==> config.mk <==
export PLATFORM = ihp-sg13g2
export DESIGN_NAME = pf_reset_seq_multi
export DESIGN_NICKNAME = d
export VERILOG_FILES = /design/src/rtl/pf_reset_pkg.sv /design/src/rtl/pf_reset_dly_cnt.sv /design/src/rtl/pf_reset_seq_multi.sv
export SDC_FILE = /design/constraint.sdc
export NUM_CORES = 1
export LEC_CHECK = 0
export ABC_AREA = 1
export BUFFER_PORTS_ARGS = -buffer_cell sg13g2_buf_2
export CAP_MARGIN = 20
export CORE_MARGIN = 25
export CORE_UTILIZATION = 28
export DETAILED_ROUTE_END_ITERATION = 12
export SLEW_MARGIN = 5
export SYNTH_ARGS = -nofsm -noshare
export SYNTH_HDL_FRONTEND = slang
export SYNTH_SLANG_ARGS = --single-unit
==> constraint.sdc <==
create_clock -name CLK -period 0.83 [get_ports CLK]
set_input_delay 0.166 -clock CLK [delete_from_list [all_inputs] [get_ports CLK]]
set_output_delay 0.166 -clock CLK [all_outputs]
set_load 0.1 [all_outputs]
==> src/rtl/pf_reset_pkg.sv <==
// Shared types and sizing helpers for the sequenced fabric reset block.
package pf_reset_pkg;

    typedef enum logic [1:0] {
        S_PWRUP  = 2'd0,
        S_ASSERT = 2'd1,
        S_STAGE  = 2'd2,
        S_DONE   = 2'd3
    } seq_state_t;

    // Wide enough to hold the largest delay, so every terminal value is representable.
    function automatic int cnt_width(input int a, input int b, input int c);
        int m;
        m = a;
        if (b > m) m = b;
        if (c > m) m = c;
        return $clog2(m + 1);
    endfunction

endpackage

==> src/rtl/pf_reset_dly_cnt.sv <==
// Delay up-counter with clear and terminal detect against a limit chosen at runtime.
module pf_reset_dly_cnt #(
    parameter int CNT_W = 5
) (
    input  logic             CLK,
    input  logic             INTERNAL_RST,
    input  logic             i_clr,
    input  logic             i_en,
    input  logic [CNT_W-1:0] i_limit,
    output logic             o_term
);

    logic [CNT_W-1:0] r_cnt;

    always_ff @(posedge CLK or negedge INTERNAL_RST) begin
        if (!INTERNAL_RST) begin
            r_cnt <= '0;
        end else if (i_clr) begin
            r_cnt <= '0;
        end else if (i_en) begin
            r_cnt <= r_cnt + 1'b1;
        end
    end

    // Terminal one count early so the event lands exactly on the limit-th edge.
    assign o_term = (r_cnt == (i_limit - 1'b1));

endmodule

==> src/rtl/pf_reset_seq_multi.sv <==
// Releases NUM_CH fabric reset domains in order after INTERNAL_RST or a software re-reset.
module pf_reset_seq_multi
    import pf_reset_pkg::*;
#(
    parameter int NUM_CH      = 4,
    parameter int POWERUP_DLY = 16,
    parameter int STAGE_DLY   = 8,
    parameter int MIN_ASSERT  = 4
) (
    input  logic              CLK,
    input  logic              INTERNAL_RST,
    input  logic              SW_RST_REQ,
    input  logic              FF_US_RESTORE,
    output logic [NUM_CH-1:0] FABRIC_RESET_N,
    output logic              SEQ_DONE
);

    localparam int CNT_W = cnt_width(POWERUP_DLY, STAGE_DLY, MIN_ASSERT);
    localparam int IDX_W = (NUM_CH > 1) ? $clog2(NUM_CH) : 1;
    localparam logic [IDX_W-1:0] LAST_IDX = IDX_W'(NUM_CH - 1);

    seq_state_t        r_state;
    logic [NUM_CH-1:0] r_ch;
    logic [IDX_W-1:0]  r_idx;
    logic              r_done;

    logic [CNT_W-1:0]  w_limit;
    logic              w_term;
    logic              w_clr;
    logic              w_en;

    always_comb begin
        w_limit = CNT_W'(STAGE_DLY);
        case (r_state)
            S_PWRUP:  w_limit = CNT_W'(POWERUP_DLY);
            S_ASSERT: w_limit = CNT_W'(MIN_ASSERT);
            default:  w_limit = CNT_W'(STAGE_DLY);
        endcase
    end

    // Every release reloads the counter; a request restarts it from zero.
    assign w_clr = SW_RST_REQ | w_term;
    assign w_en  = (r_state != S_DONE);

    pf_reset_dly_cnt #(
        .CNT_W (CNT_W)
    ) u_dly_cnt (
        .CLK          (CLK),
        .INTERNAL_RST (INTERNAL_RST),
        .i_clr        (w_clr),
        .i_en         (w_en),
        .i_limit      (w_limit),
        .o_term       (w_term)
    );

    always_ff @(posedge CLK or negedge INTERNAL_RST) begin
        if (!INTERNAL_RST) begin
            r_state <= S_PWRUP;
            r_ch    <= '0;
            r_idx   <= '0;
            r_done  <= 1'b0;
        end else if (SW_RST_REQ) begin
            r_state <= S_ASSERT;
            r_ch    <= '0;
            r_idx   <= '0;
            r_done  <= 1'b0;
        end else begin
            case (r_state)
                S_PWRUP, S_ASSERT: begin
                    if (w_term) begin
                        r_ch[0] <= 1'b1;
                        if (NUM_CH == 1) begin
                            r_state <= S_DONE;
                            r_done  <= 1'b1;
                        end else begin
                            r_state <= S_STAGE;
                            r_idx   <= IDX_W'(1);
                        end
                    end
                end
                S_STAGE: begin
                    if (w_term) begin
                        r_ch[r_idx] <= 1'b1;
                        if (r_idx == LAST_IDX) begin
                            r_state <= S_DONE;
                            r_done  <= 1'b1;
                        end else begin
                            r_idx <= r_idx + 1'b1;
                        end
                    end
                end
                S_DONE: begin
                    r_state <= S_DONE;
                end
                default: begin
                    r_state <= S_PWRUP;
                end
            endcase
        end
    end

    // Restore bypass is purely combinational so it acts in the same cycle.
    for (genvar gi = 0; gi < NUM_CH; gi++) begin : g_out
        assign FABRIC_RESET_N[gi] = r_ch[gi] | FF_US_RESTORE;
    end

    assign SEQ_DONE = r_done;

endmodule

# Word level (Yosys, flattened, before mapping)
# Index checks and enable logic that the tools add are counted.
[classes]
n_eq_ne = 10
bitwise = 6
addsub = 3
n_reduce_logical = 13
mux = 24
magnitude_cmp = 2
[op_table]
columns = ["cell", "count"]
rows = [
  ["two-way mux 2 bit", 8],
  ["inequality test 3 bit, second input constant", 4],
  ["two-way mux 5 bit", 2],
  ["one-hot mux 5 bit (2 select lines)", 1],
  ["AND reduction 3 bit", 3],
  ["two-way mux 4 bit", 2],
  ["nonzero test 2 bit", 4],
  ["equality test 2 bit, second input constant", 3],
  ["two-way mux 1 bit", 6],
  ["one-hot mux 2 bit (3 select lines)", 1],
  ["adder 5 x 1 -> 5 bit, second input constant", 1],
  ["equality test 5 bit", 1],
  ["bitwise OR 1 bit", 5],
  ["subtractor 5 x 1 -> 5 bit, second input constant", 1],
  ["bitwise OR 4 bit", 1],
  ["one-hot mux 2 bit (2 select lines)", 1],
  ["AND reduction 4 bit", 1],
  ["less-than comparator 2 x 3 -> 1 bit, second input constant", 1],
  ["two-way mux 3 bit", 1],
  ["nonzero test 3 bit", 1],
  ["adder 2 x 1 -> 2 bit, second input constant", 1],
  ["demux 1 bit (select 2 bit)", 1],
  ["equality test 2 x 1 -> 1 bit, second input constant", 1],
  ["greater-or-equal comparator 2 x 1 -> 1 bit, second input constant", 1],
  ["other kinds (6)", 6],
]
[totals]
output_inout_bits = 5
regBits = 14

# Depth between registers and ports, before layout
# Gate-level depths: netlist of run 1.
[logic_depth]
ltp_word = 8
depth_mapped = 10
mapped_depth_nobuf = 10

# Cells and area by module
# Synthesis of run 1 repeated with hierarchy kept, for this count alone.
[unflattened]
hier_cells = 123
area_unflattened_um2 = 1634.8
[modules_own_cells]
columns = ["module", "cells_per_inst", "area_per_inst_um2", "instances", "seq_area_each_um2"]
rows = [
  ["pf_reset_seq_multi", 71, 994.3, 1, 440.9],
  ["pf_reset_dly_cnt", 52, 640.5, 1, 244.9],
]

# Least setup slack after synthesis of run 1
# Ideal clock, no wire load.
[synth_timing]
path_type = "reg2reg"
start = "register r_state[1]"
end = "register u_dly_cnt.r_cnt[0]"
path_slack_ns = -0.024
t_arrival_ns = 0.727
synth_period_minus_slack_ns = 0.854
path_stages_with_launch = 9
setup_ns = 0.127
n_path_buf = 0
required_time_ns = 0.703
cell_sequence = "dfrbpq_1 inv_4 nand3_1 nand3_1 nand2_2 nand2_2 nor2_2 nand2_1 o21ai_1"
[synth_via]
elab_chain_cells = 6
elab_cells_between_ends = 9
[synth_lines]
columns = ["element", "line_no", "text"]
rows = [
  ["from (decl)", "pf_reset_seq_multi.sv:22", "seq_state_t r_state;"],
  ["from (signal assigned)", "pf_reset_seq_multi.sv:58", "r_state <= S_PWRUP;"],
  ["from (signal assigned)", "pf_reset_seq_multi.sv:63", "r_state <= S_ASSERT;"],
  ["from (signal assigned)", "pf_reset_seq_multi.sv:73", "r_state <= S_DONE;"],
  ["equality test 2 x 1 -> 1 bit / zero test 2 bit (equally long branches)", "pf_reset_seq_multi.sv:34", "case (r_state)"],
  ["one-hot mux 5 bit (2 select lines)", "pf_reset_seq_multi.sv:34", ""],
  ["subtractor 5 x 1 -> 5 bit", "pf_reset_dly_cnt.sv:26", "assign o_term = (r_cnt == (i_limit - 1'b1));"],
  ["equality test 5 bit", "pf_reset_dly_cnt.sv:26", ""],
  ["bitwise OR 1 bit", "pf_reset_seq_multi.sv:42", "assign w_clr = SW_RST_REQ | w_term;"],
  ["two-way mux 5 bit / nonzero test 2 bit (equally long branches)", "n/a", ""],
  ["to (signal assigned)", "pf_reset_dly_cnt.sv:21", "r_cnt <= r_cnt + 1'b1;"],
  ["to (decl)", "pf_reset_dly_cnt.sv:13", "logic [CNT_W-1:0] r_cnt;"],
]
# Several ways; a longest one is shown, not always the timed one.
# A chain may end at the register's enable or synchronous reset.

# Worst setup path in the final report of run 1
[layout_timing]
start = "register u_dly_cnt.r_cnt[2]"
end = "register r_state[0]"
[layout_via]
elab_chain_cells = 3
elab_cells_between_ends = 4
[layout_lines]
columns = ["element", "line_no"]
rows = [
  ["equality test 5 bit *", "pf_reset_dly_cnt.sv:26"],
  ["inequality test 3 bit (no line)", "n/a"],
  ["AND reduction 3 bit (no line) *", "n/a"],
]
# Every way passes the cells marked *; elsewhere a longest branch is shown, timed or not.

==> impl_metrics.ini, run 1 <==
[yosys]
syn_area_mm2 = 0.00140
syn_avg_cell_area_um2 = 14.3
ys_top_cells_by_count = 21 x nand2_1, 14 x dfrbpq_1, 10 x nand3_1
synth_cell_types = 18
synth_top_area_share_pct = 49.0
synth_most_common_cell = nand2_1
yosysSeqAreaShare_pct = 49.0
syn_nets = 102
yosysWarningCount = 1
yosys-top-cells-area = dfrbpq_1 49%, nand2_1 11%, nand3_1 6.5%
netlist_instances = 98
ys.flop_type = dfrbpq_1
synth_top_cell_by_area = dfrbpq_1
synth_seq_cells = 14

[place]
dp_hpwl_mm = 2.04
pre_cts_slack_ns = -0.106
portBuffers = 8
globalplace.congestion = 0.492

[pwr]
powerDensity_mw_per_mm2 = 1090
cellLeakagePower_nw = 188
ir_worst_vdd_mv = 3.82

[cts]
clk_latency_ns = 0.17
root_buffer = buf_4
h-tree-depth = 1
holdBufCountCts = 0
cts_buffer_depth = 2
cts_buffers = 3
clk_pin_slew_ns = 0.05
cts_tree = built
cts_sinks = 14

[floorplanning]
die_h_um = 121
io_pins = 9
row_count = 18
die-width_um = 121
coreArea_mm2 = 0.00477
initial_utilization_pct = 29.3
die-area_mm2 = 0.0146
nWellTaps = 0

[sta]
max_freq_ghz = 1.04
fin_setup_tns_ns = -1.16
finalMaxSlewViolations = 0
period_share_pct = 116
final.setup.worst_slack_ns = -0.134
skew_ns = 0.00246
rsz0062_at_grt = true
hold_violations = 0
maxSlewHeadroom_pct = 91.5
worstMarginPinSlew_ns = 0.214
setup_viol = 14
drv_fanout = 0
period_needed_ns = 0.964

[detailed_routing]
avgRoutedWirePerCell_um = 19.4
dr.pass1.iters = 4
viasPerCell = 5.43
drt_iter0_drc = 68
drc = 0
drt-total-wl_mm = 2.68
ant_nets = 0
vias = 750

[global_route]
grt_pass1_wl_mm = 4.15
grt_max_degree = 9
gr-total-overflow = 0
grt.total_usage_pct = 2.58
grt_pass1_vias = 747
antenna_found_initial = 0

[final_layout]
multiInputGateArea_um2 = 697
fill_cells = 325
antenna_cells_inserted = 0
finalNetCount = 143
seqCellArea_um2 = 695
syn_to_final_growth_pct = 31.1
drive_gt1_share_pct = 31.2

[hold_path]
hp-class = input pin to flip-flop
min_path_cells = 3
min-delay-start = SW_RST_REQ

[critical_path]
r2r.worst_path.cells = 10
crit_fanout = 6
cp.arrival_ns = 1.03
critical_path_class = flip-flop to flip-flop
startpoint_type = flip-flop
crit_start = u_dly_cnt.r_cnt[2]
critPathCaptureType = flip-flop
r2r-start = u_dly_cnt.r_cnt[2]
required_ns = 0.90

[run_status]
outcome = complete, but fails checks
violations = negative setup slack

[flow_run]
drv_cap = 0
==> timing repair <==
action                                 in CTS  in global routing
gates resized for setup                     8                 13
setup buffers                               2                  4
endpoints found under the hold margin       0                  0
pin swaps                                   3                  8
setup endpoints to repair                  15                 17
==> critical path, stage by stage (launching register included) <==
cell and delay, ns:
dfrbpq_2 0.22, inv_4 0.03, nand3_1 0.05, nand3_1 0.11
nand2_2 0.06, nand2_2 0.09, buf_2 0.11, nand2_2 0.04
nand2_2 0.06, nand2_1 0.04, nand2_1 0.04
==> layer usage <==
layer | GRT usage (%) | wire (µm) | vias up
Metal1 | - | - | 405
Metal2 | 6.80 | 1480 | 320
Metal3 | 3.61 | 1050 | 25
Metal4 | 0.361 | 148 | 0
Metal5 | 0 | 0 | -
==> power breakdown <==
group / switching (mW) / total, mW / internal, mW
Combinational: 0.359 / 0.589 / 0.230
Sequential: 0.0546 / 1.13 / 1.08
Clock: 0.133 / 0.280 / 0.147
Total: 0.546 / 2.00 / 1.46
==> layout make-up <==
| class | count | area share, % |
|---|---|---|
| Multi-Input combinational cell | 72 | 38.0 |
| Sequential cell | 14 | 37.9 |
| Clock buffer | 4 | 2.77 |
| Timing Repair Buffer | 37 | 17.3 |
| Inverter | 11 | 4.06 |
==> cells in the final DEF, fill, tap and decap left out, drive strengths merged <==
cell type	n
buf	41
nand2	26
dfrbpq	14
inv	11
nand3	10
a21oi	9
nor2	7
nor2b	6
nand2b	5
nor3	3
xnor2	2
o21ai	2
nand4	1
xor2	1
==> cell families (layout without fill, tap and decap cells) <==
| family | after synthesis | in the layout | synth area share (%) |
|---|---|---|---|
| simple gates | 58 | 58 | 35.3 |
| flops | 14 | 14 | 49.0 |
| buf+inv | 12 | 52 | 5.45 |
| compound gates | 11 | 11 | 7.13 |
| xor+xnor | 3 | 3 | 3.11 |
==> worst paths after layout <==
check / end / slack, ns
hold / removal: r_ch[0] / 0.22
min in group asynchronous: r_ch[1] / 0.24
max in group asynchronous: u_dly_cnt.r_cnt[3] / 0.43
setup reg to reg: r_state[0] / -0.13
setup / recovery: r_state[0] / -0.13
hold reg to reg: r_ch[1] / 0.28
==> stage by stage <==
stage	total power [mW]	hold slack [ns]	instance area, µm²	util [%]	cells
after floorplan	1.47	0.219	1410	-	98
after global placement	1.63	0.270	1650	34.7	129
after CTS	1.96	0.212	1760	36.9	135
after detailed placement	1.65	0.278	1650	34.7	129
final	2.00	0.224	1830	38.5	138
after global routing	2.10	0.236	1830	38.5	138
==> sequential cells by signal, summed over array words and instances, names as in the netlist <==
name	cells
SEQ_DONE	1
r_ch	4
r_idx	2
r_state	2
u_dly_cnt.r_cnt	5
No activity file was read; power rests on OpenSTA's default activity.
==> run 2: changes to the inputs <==
--- a/config.mk
+++ b/config.mk
@@ -7,7 +7,7 @@
 export LEC_CHECK = 0
 export ABC_AREA = 1
 export BUFFER_PORTS_ARGS = -buffer_cell sg13g2_buf_2
-export CAP_MARGIN = 20
+export CAP_MARGIN = 0
 export CORE_MARGIN = 25
 export CORE_UTILIZATION = 28
 export DETAILED_ROUTE_END_ITERATION = 12
==> constraint.sdc (replaced) <==
create_clock -name CLK -period 0.83 [get_ports CLK]
set_input_delay 0.249 -clock CLK [delete_from_list [all_inputs] [get_ports CLK]]
set_output_delay 0.249 -clock CLK [all_outputs]
set_load 0.1 [all_outputs]
==> impl_metrics.ini, run 2 (same netlist as run 1, synthesis figures left out) <==
[run_status]
outcome = complete, but fails checks
violations = negative setup slack

[final_layout]
multiInputGateArea_um2 = 695
drive_gt1_share_pct = 31.0
seqCellArea_um2 = 697
regMostFlops = u_dly_cnt.r_cnt
largest_reg_flops = 5
antenna_cells_inserted = 0
reg_top3 = u_dly_cnt.r_cnt: 5 flops, r_ch: 4 flops
finalNetCount = 150
fill_cells = 295
syn_to_final_growth_pct = 45.3
layout_common_cells = 34 x buf_1, 16 x nand2_1, 10 x nand2_2, 10 x nand3_1
final_common_cell = buf_1

[detailed_routing]
vias = 783
drc = 0
ant_nets = 0
viasPerCell = 5.40
avgRoutedWirePerCell_um = 18.8
drt_iter0_drc = 51
drt-total-wl_mm = 2.72
dr.pass1.iters = 4

[pwr]
ir_worst_vdd_mv = 4.04
p_sw_share_pct = 26.5
p_switching_mw = 0.547
internal-power_mw = 1.52
powerDensity_mw_per_mm2 = 1020
cellLeakagePower_nw = 185
p_comb_share_pct = 31.7
clkPwrFrac_pct = 13.8
p_seq_share_pct = 54.5

[floorplanning]
io_pins = 9
coreArea_mm2 = 0.00477
die-width_um = 121
die-area_mm2 = 0.0146
initial_utilization_pct = 29.3
row_count = 18
die_h_um = 121
nWellTaps = 0

[global_route]
antenna_found_initial = 0
grt.total_usage_pct = 2.78
grt_use_metal3_pct = 4.23
busiest_layer = Metal2
grt_pass1_vias = 774
use_metal2_pct = 7.23
gr-usage-metal4_pct = 0
grt_max_degree = 9
grt_pass1_wl_mm = 4.45
gr-total-overflow = 0

[sta]
period_needed_ns = 0.938
period_share_pct = 113
finalMaxSlewViolations = 0
skew_ns = 0.000213
max_freq_ghz = 1.07
hold_violations = 0
final.setup.worst_slack_ns = -0.108
worstMarginPinSlew_ns = 0.149
setup_viol = 17
maxSlewHeadroom_pct = 94.1
fin_setup_tns_ns = -1.03
drv_fanout = 0
fin_hold_ws_ns = 0.287
rsz0062_at_grt = true

[hold_path]
min_path_cells = 2
min-delay-start = SEQ_DONE
hp-class = flip-flop to flip-flop
holdPathEnd = SEQ_DONE

[critical_path]
r2r-start = u_dly_cnt.r_cnt[1]
required_ns = 0.89
cp.arrival_ns = 0.99
critPathCaptureType = flip-flop
crit_fanout = 4
startpoint_type = flip-flop
reg2reg_slack_ns = -0.11
r2r-end = r_ch[2]
r2r.worst_path.cells = 9
critical_path_class = flip-flop to flip-flop

[place]
portBuffers = 8
globalplace.congestion = 0.482
dp_hpwl_mm = 1.97

[cts]
root_buffer = buf_4
cts_buffers = 3
h-tree-depth = 1
cts_tree = built
clk_latency_ns = 0.18
clk_pin_slew_ns = 0.05
cts_sinks = 14
holdBufCountCts = 0
cts_buffer_depth = 2

[flow_run]
drv_cap = 0
==> run 2: routing by layer <==
layer	up-vias	wire (µm)
Metal4	0	175
Metal2	327	1400
Metal3	35	1150
Metal5	-	0
Metal1	421	-
==> run 2: power groups by stage <==
stage | combinational [mW] | sequential, mW | clock [mW]
6_report | 0.655 | 1.13 | 0.285
5_1_grt | 0.724 | 1.14 | 0.324
4_1_cts | 0.643 | 1.13 | 0.297
3_5_place_dp | 0.586 | 1.14 | 0
3_3_place_gp | 0.577 | 1.13 | 0
2_1_floorplan | 0.303 | 1.16 | 0
==> run 2: critical path: stages, from the launching register on <==
cell and delay (ns):
dfrbpq_2 0.20, nand2_2 0.06, inv_2 0.04, nand2_2 0.05, nor2_2 0.07, buf_1 0.09, nand3_1 0.12, nand2_2 0.08
a21oi_1 0.07, nor2b_1 0.06
==> run 2: what timing repair did <==
item	4_1_cts	5_1_grt
pin swaps	9	8
setup endpoints to repair	19	18
gates cloned	0	0
setup buffers	9	3
resized for setup	15	4
==> run 2: worst max-delay path by stage <==
stage                        from            endpoint  cells after the start
2_1_floorplan       FF_US_RESTORE   FABRIC_RESET_N[1]                      2
3_3_place_gp           SW_RST_REQ  u_dly_cnt.r_cnt[0]                      6
3_5_place_dp           SW_RST_REQ  u_dly_cnt.r_cnt[0]                      6
4_1_cts        u_dly_cnt.r_cnt[1]            SEQ_DONE                      9
5_1_grt        u_dly_cnt.r_cnt[1]            SEQ_DONE                      9
6_report       u_dly_cnt.r_cnt[1]             r_ch[2]                      9
==> run 2: layout make-up <==
cell class | count | area share (%)
Multi-Input combinational cell | 72 | 34.2
Inverter | 11 | 4.20
Clock buffer | 4 | 2.50
Timing Repair Buffer | 44 | 24.8
Sequential cell | 14 | 34.3
==> run 2: stage by stage <==
stage	utilization [%]	instances	setup slack, ns	cell area, µm²	power [mW]
finish	42.6	145	-0.108	2030	2.07
global placement	38.5	131	-0.0600	1830	1.71
floorplan	-	98	-0.127	1420	1.47
CTS	41.9	143	-0.0835	2000	2.06
detailed placement	38.5	131	-0.107	1830	1.72
global route	42.6	145	-0.215	2030	2.18
==> run 3: changes to the inputs <==
--- a/config.mk
+++ b/config.mk
@@ -8,9 +8,9 @@
 export ABC_AREA = 1
 export BUFFER_PORTS_ARGS = -buffer_cell sg13g2_buf_2
 export CAP_MARGIN = 0
-export CORE_MARGIN = 25
-export CORE_UTILIZATION = 28
+export CORE_AREA = 25 25 88 91
 export DETAILED_ROUTE_END_ITERATION = 12
+export DIE_AREA = 0 0 113 116
 export SLEW_MARGIN = 5
 export SYNTH_ARGS = -nofsm -noshare
 export SYNTH_HDL_FRONTEND = slang
==> impl_metrics.ini, run 3 (same netlist as run 1, synthesis figures left out) <==
[sta]
setup_viol = 18
skew_ns = 0.00959
period_share_pct = 116
max_freq_ghz = 1.04
finalMaxSlewViolations = 0
final.setup.worst_slack_ns = -0.132
worstMarginPinSlew_ns = 0.135
maxSlewHeadroom_pct = 94.6
drv_fanout = 0
hold_violations = 0
rsz0062_at_grt = true
period_needed_ns = 0.962
fin_hold_ws_ns = 0.279

[final_layout]
reg_top3 = u_dly_cnt.r_cnt: 5 flops, r_ch: 4 flops
syn_to_final_growth_pct = 46.0
seqCellArea_um2 = 697
drive_gt1_share_pct = 37.1
antenna_cells_inserted = 0
final_common_cell = buf_1
multiInputGateArea_um2 = 724
regMostFlops = u_dly_cnt.r_cnt
fill_cells = 244
largest_reg_flops = 5
final_core_util_pct = 51.0
finalNetCount = 148
layout_common_cells = 30 x buf_1, 15 x nand2_1, 11 x nand2_2

[detailed_routing]
ant_nets = 0
viasPerCell = 5.18
wl_metal3_mm = 1.15
vias = 741
wl_metal2_mm = 1.42
avgRoutedWirePerCell_um = 18.4
dr.pass1.iters = 4
dr_wl_metal4_um = 66
drt-total-wl_mm = 2.64
drt_iter0_drc = 51
drc = 0

[global_route]
antenna_found_initial = 0
gr-total-overflow = 0
grt.total_usage_pct = 2.97
grt_pass1_vias = 791
grt_pass1_wl_mm = 4.45
grt_max_degree = 9

[hold_path]
hp-class = input pin to flip-flop

[floorplanning]
coreArea_mm2 = 0.00401
initial_utilization_pct = 34.9
die-width_um = 113
nWellTaps = 0
die-area_mm2 = 0.0131
die_h_um = 116
row_count = 17
io_pins = 9

[pwr]
p_comb_share_pct = 32.9
p_seq_share_pct = 56.1
p_sw_share_pct = 27.7
internal-power_mw = 1.46
p_switching_mw = 0.559
ir_worst_vdd_mv = 8.40
clkPwrFrac_pct = 11.0
cellLeakagePower_nw = 135
powerDensity_mw_per_mm2 = 988

[cts]
holdBufCountCts = 0
root_buffer = buf_2
h-tree-depth = 1
cts_buffer_depth = 2
clk_latency_ns = 0.18
cts_tree = built
clk_pin_slew_ns = 0.08
cts_buffers = 3
cts_sinks = 14

[place]
pre_cts_slack_ns = -0.0972
dp_hpwl_mm = 2.09
portBuffers = 8
globalplace.congestion = 0.495

[critical_path]
critical_path_class = flip-flop to flip-flop
startpoint_type = flip-flop
crit_fanout = 6
required_ns = 0.91
critPathCaptureType = flip-flop
cp.arrival_ns = 1.04

[run_status]
violations = negative setup slack
outcome = complete, but fails checks

[flow_run]
drv_cap = 0
-- run 3: critical path, stage by stage, from the launching register on --
cell and delay [ns]:
dfrbpq_2 0.23, inv_2 0.04, nand3_1 0.04, nand3_1 0.12
nand2_2 0.06, nand2_2 0.10, buf_1 0.10, nand2_2 0.04
nand2_2 0.06, nand2_1 0.04, nand2_1 0.04
-- run 3: power groups by stage --
| stage | logic [mW] | registers (mW) | clock network [mW] |
|---|---|---|---|
| 2_1_floorplan | 0.303 | 1.16 | 0 |
| 3_3_place_gp | 0.569 | 1.15 | 0 |
| 3_5_place_dp | 0.583 | 1.15 | 0 |
| 4_1_cts | 0.624 | 1.13 | 0.234 |
| 5_1_grt | 0.727 | 1.14 | 0.259 |
| 6_report | 0.663 | 1.13 | 0.223 |
-- run 3: metrics by stage --
step / cells / power (mW) / TNS (ns) / area, µm²
after floorplan: 98 / 1.47 / -0.519 / 1420
after global placement: 131 / 1.72 / -0.604 / 1840
after detailed placement: 131 / 1.73 / -0.915 / 1840
after CTS: 140 / 1.99 / -1.03 / 1960
after global routing: 143 / 2.13 / -2.75 / 2040
final: 143 / 2.02 / -1.41 / 2040
-- run 3: cell type report --
type | count | share of cell area, %
sequential | 14 | 34.1
multi-input combinational | 72 | 35.4
timing repair buffer | 42 | 24.6
inverter | 11 | 4.17
clock buffer | 4 | 1.69
-- run 3: metal layers --
metal / vias to the layer above / GRT usage [%] / part of all wire (%)
Metal1: 412 / - / -
Metal2: 316 / 7.38 / 54
Metal3: 13 / 4.76 / 43
Metal4: 0 / 0 / 2.5
Metal5: - / 0 / 0
-- run 3: what timing repair did --
item,in CTS,in global routing
pin swaps,9,5
setup endpoints to repair,19,19
setup buffers,6,3
resized for setup,13,13
-- run 3: path summary, 6_finish.rpt --
| kind | from | endpoint | slack [ns] | cells after the start |
|---|---|---|---|---|
| max reg2reg | u_dly_cnt.r_cnt[2] | r_state[0] | -0.13 | 10 |
| min in group asynchronous | INTERNAL_RST | u_dly_cnt.r_cnt[3] | 0.31 | 1 |
| max in group asynchronous | INTERNAL_RST | r_ch[2] | 0.39 | 2 |
| max | u_dly_cnt.r_cnt[2] | r_state[0] | -0.13 | 10 |
| min | SW_RST_REQ | r_ch[0] | 0.28 | 3 |
| min reg2reg | r_ch[1] | r_ch[1] | 0.30 | 2 |
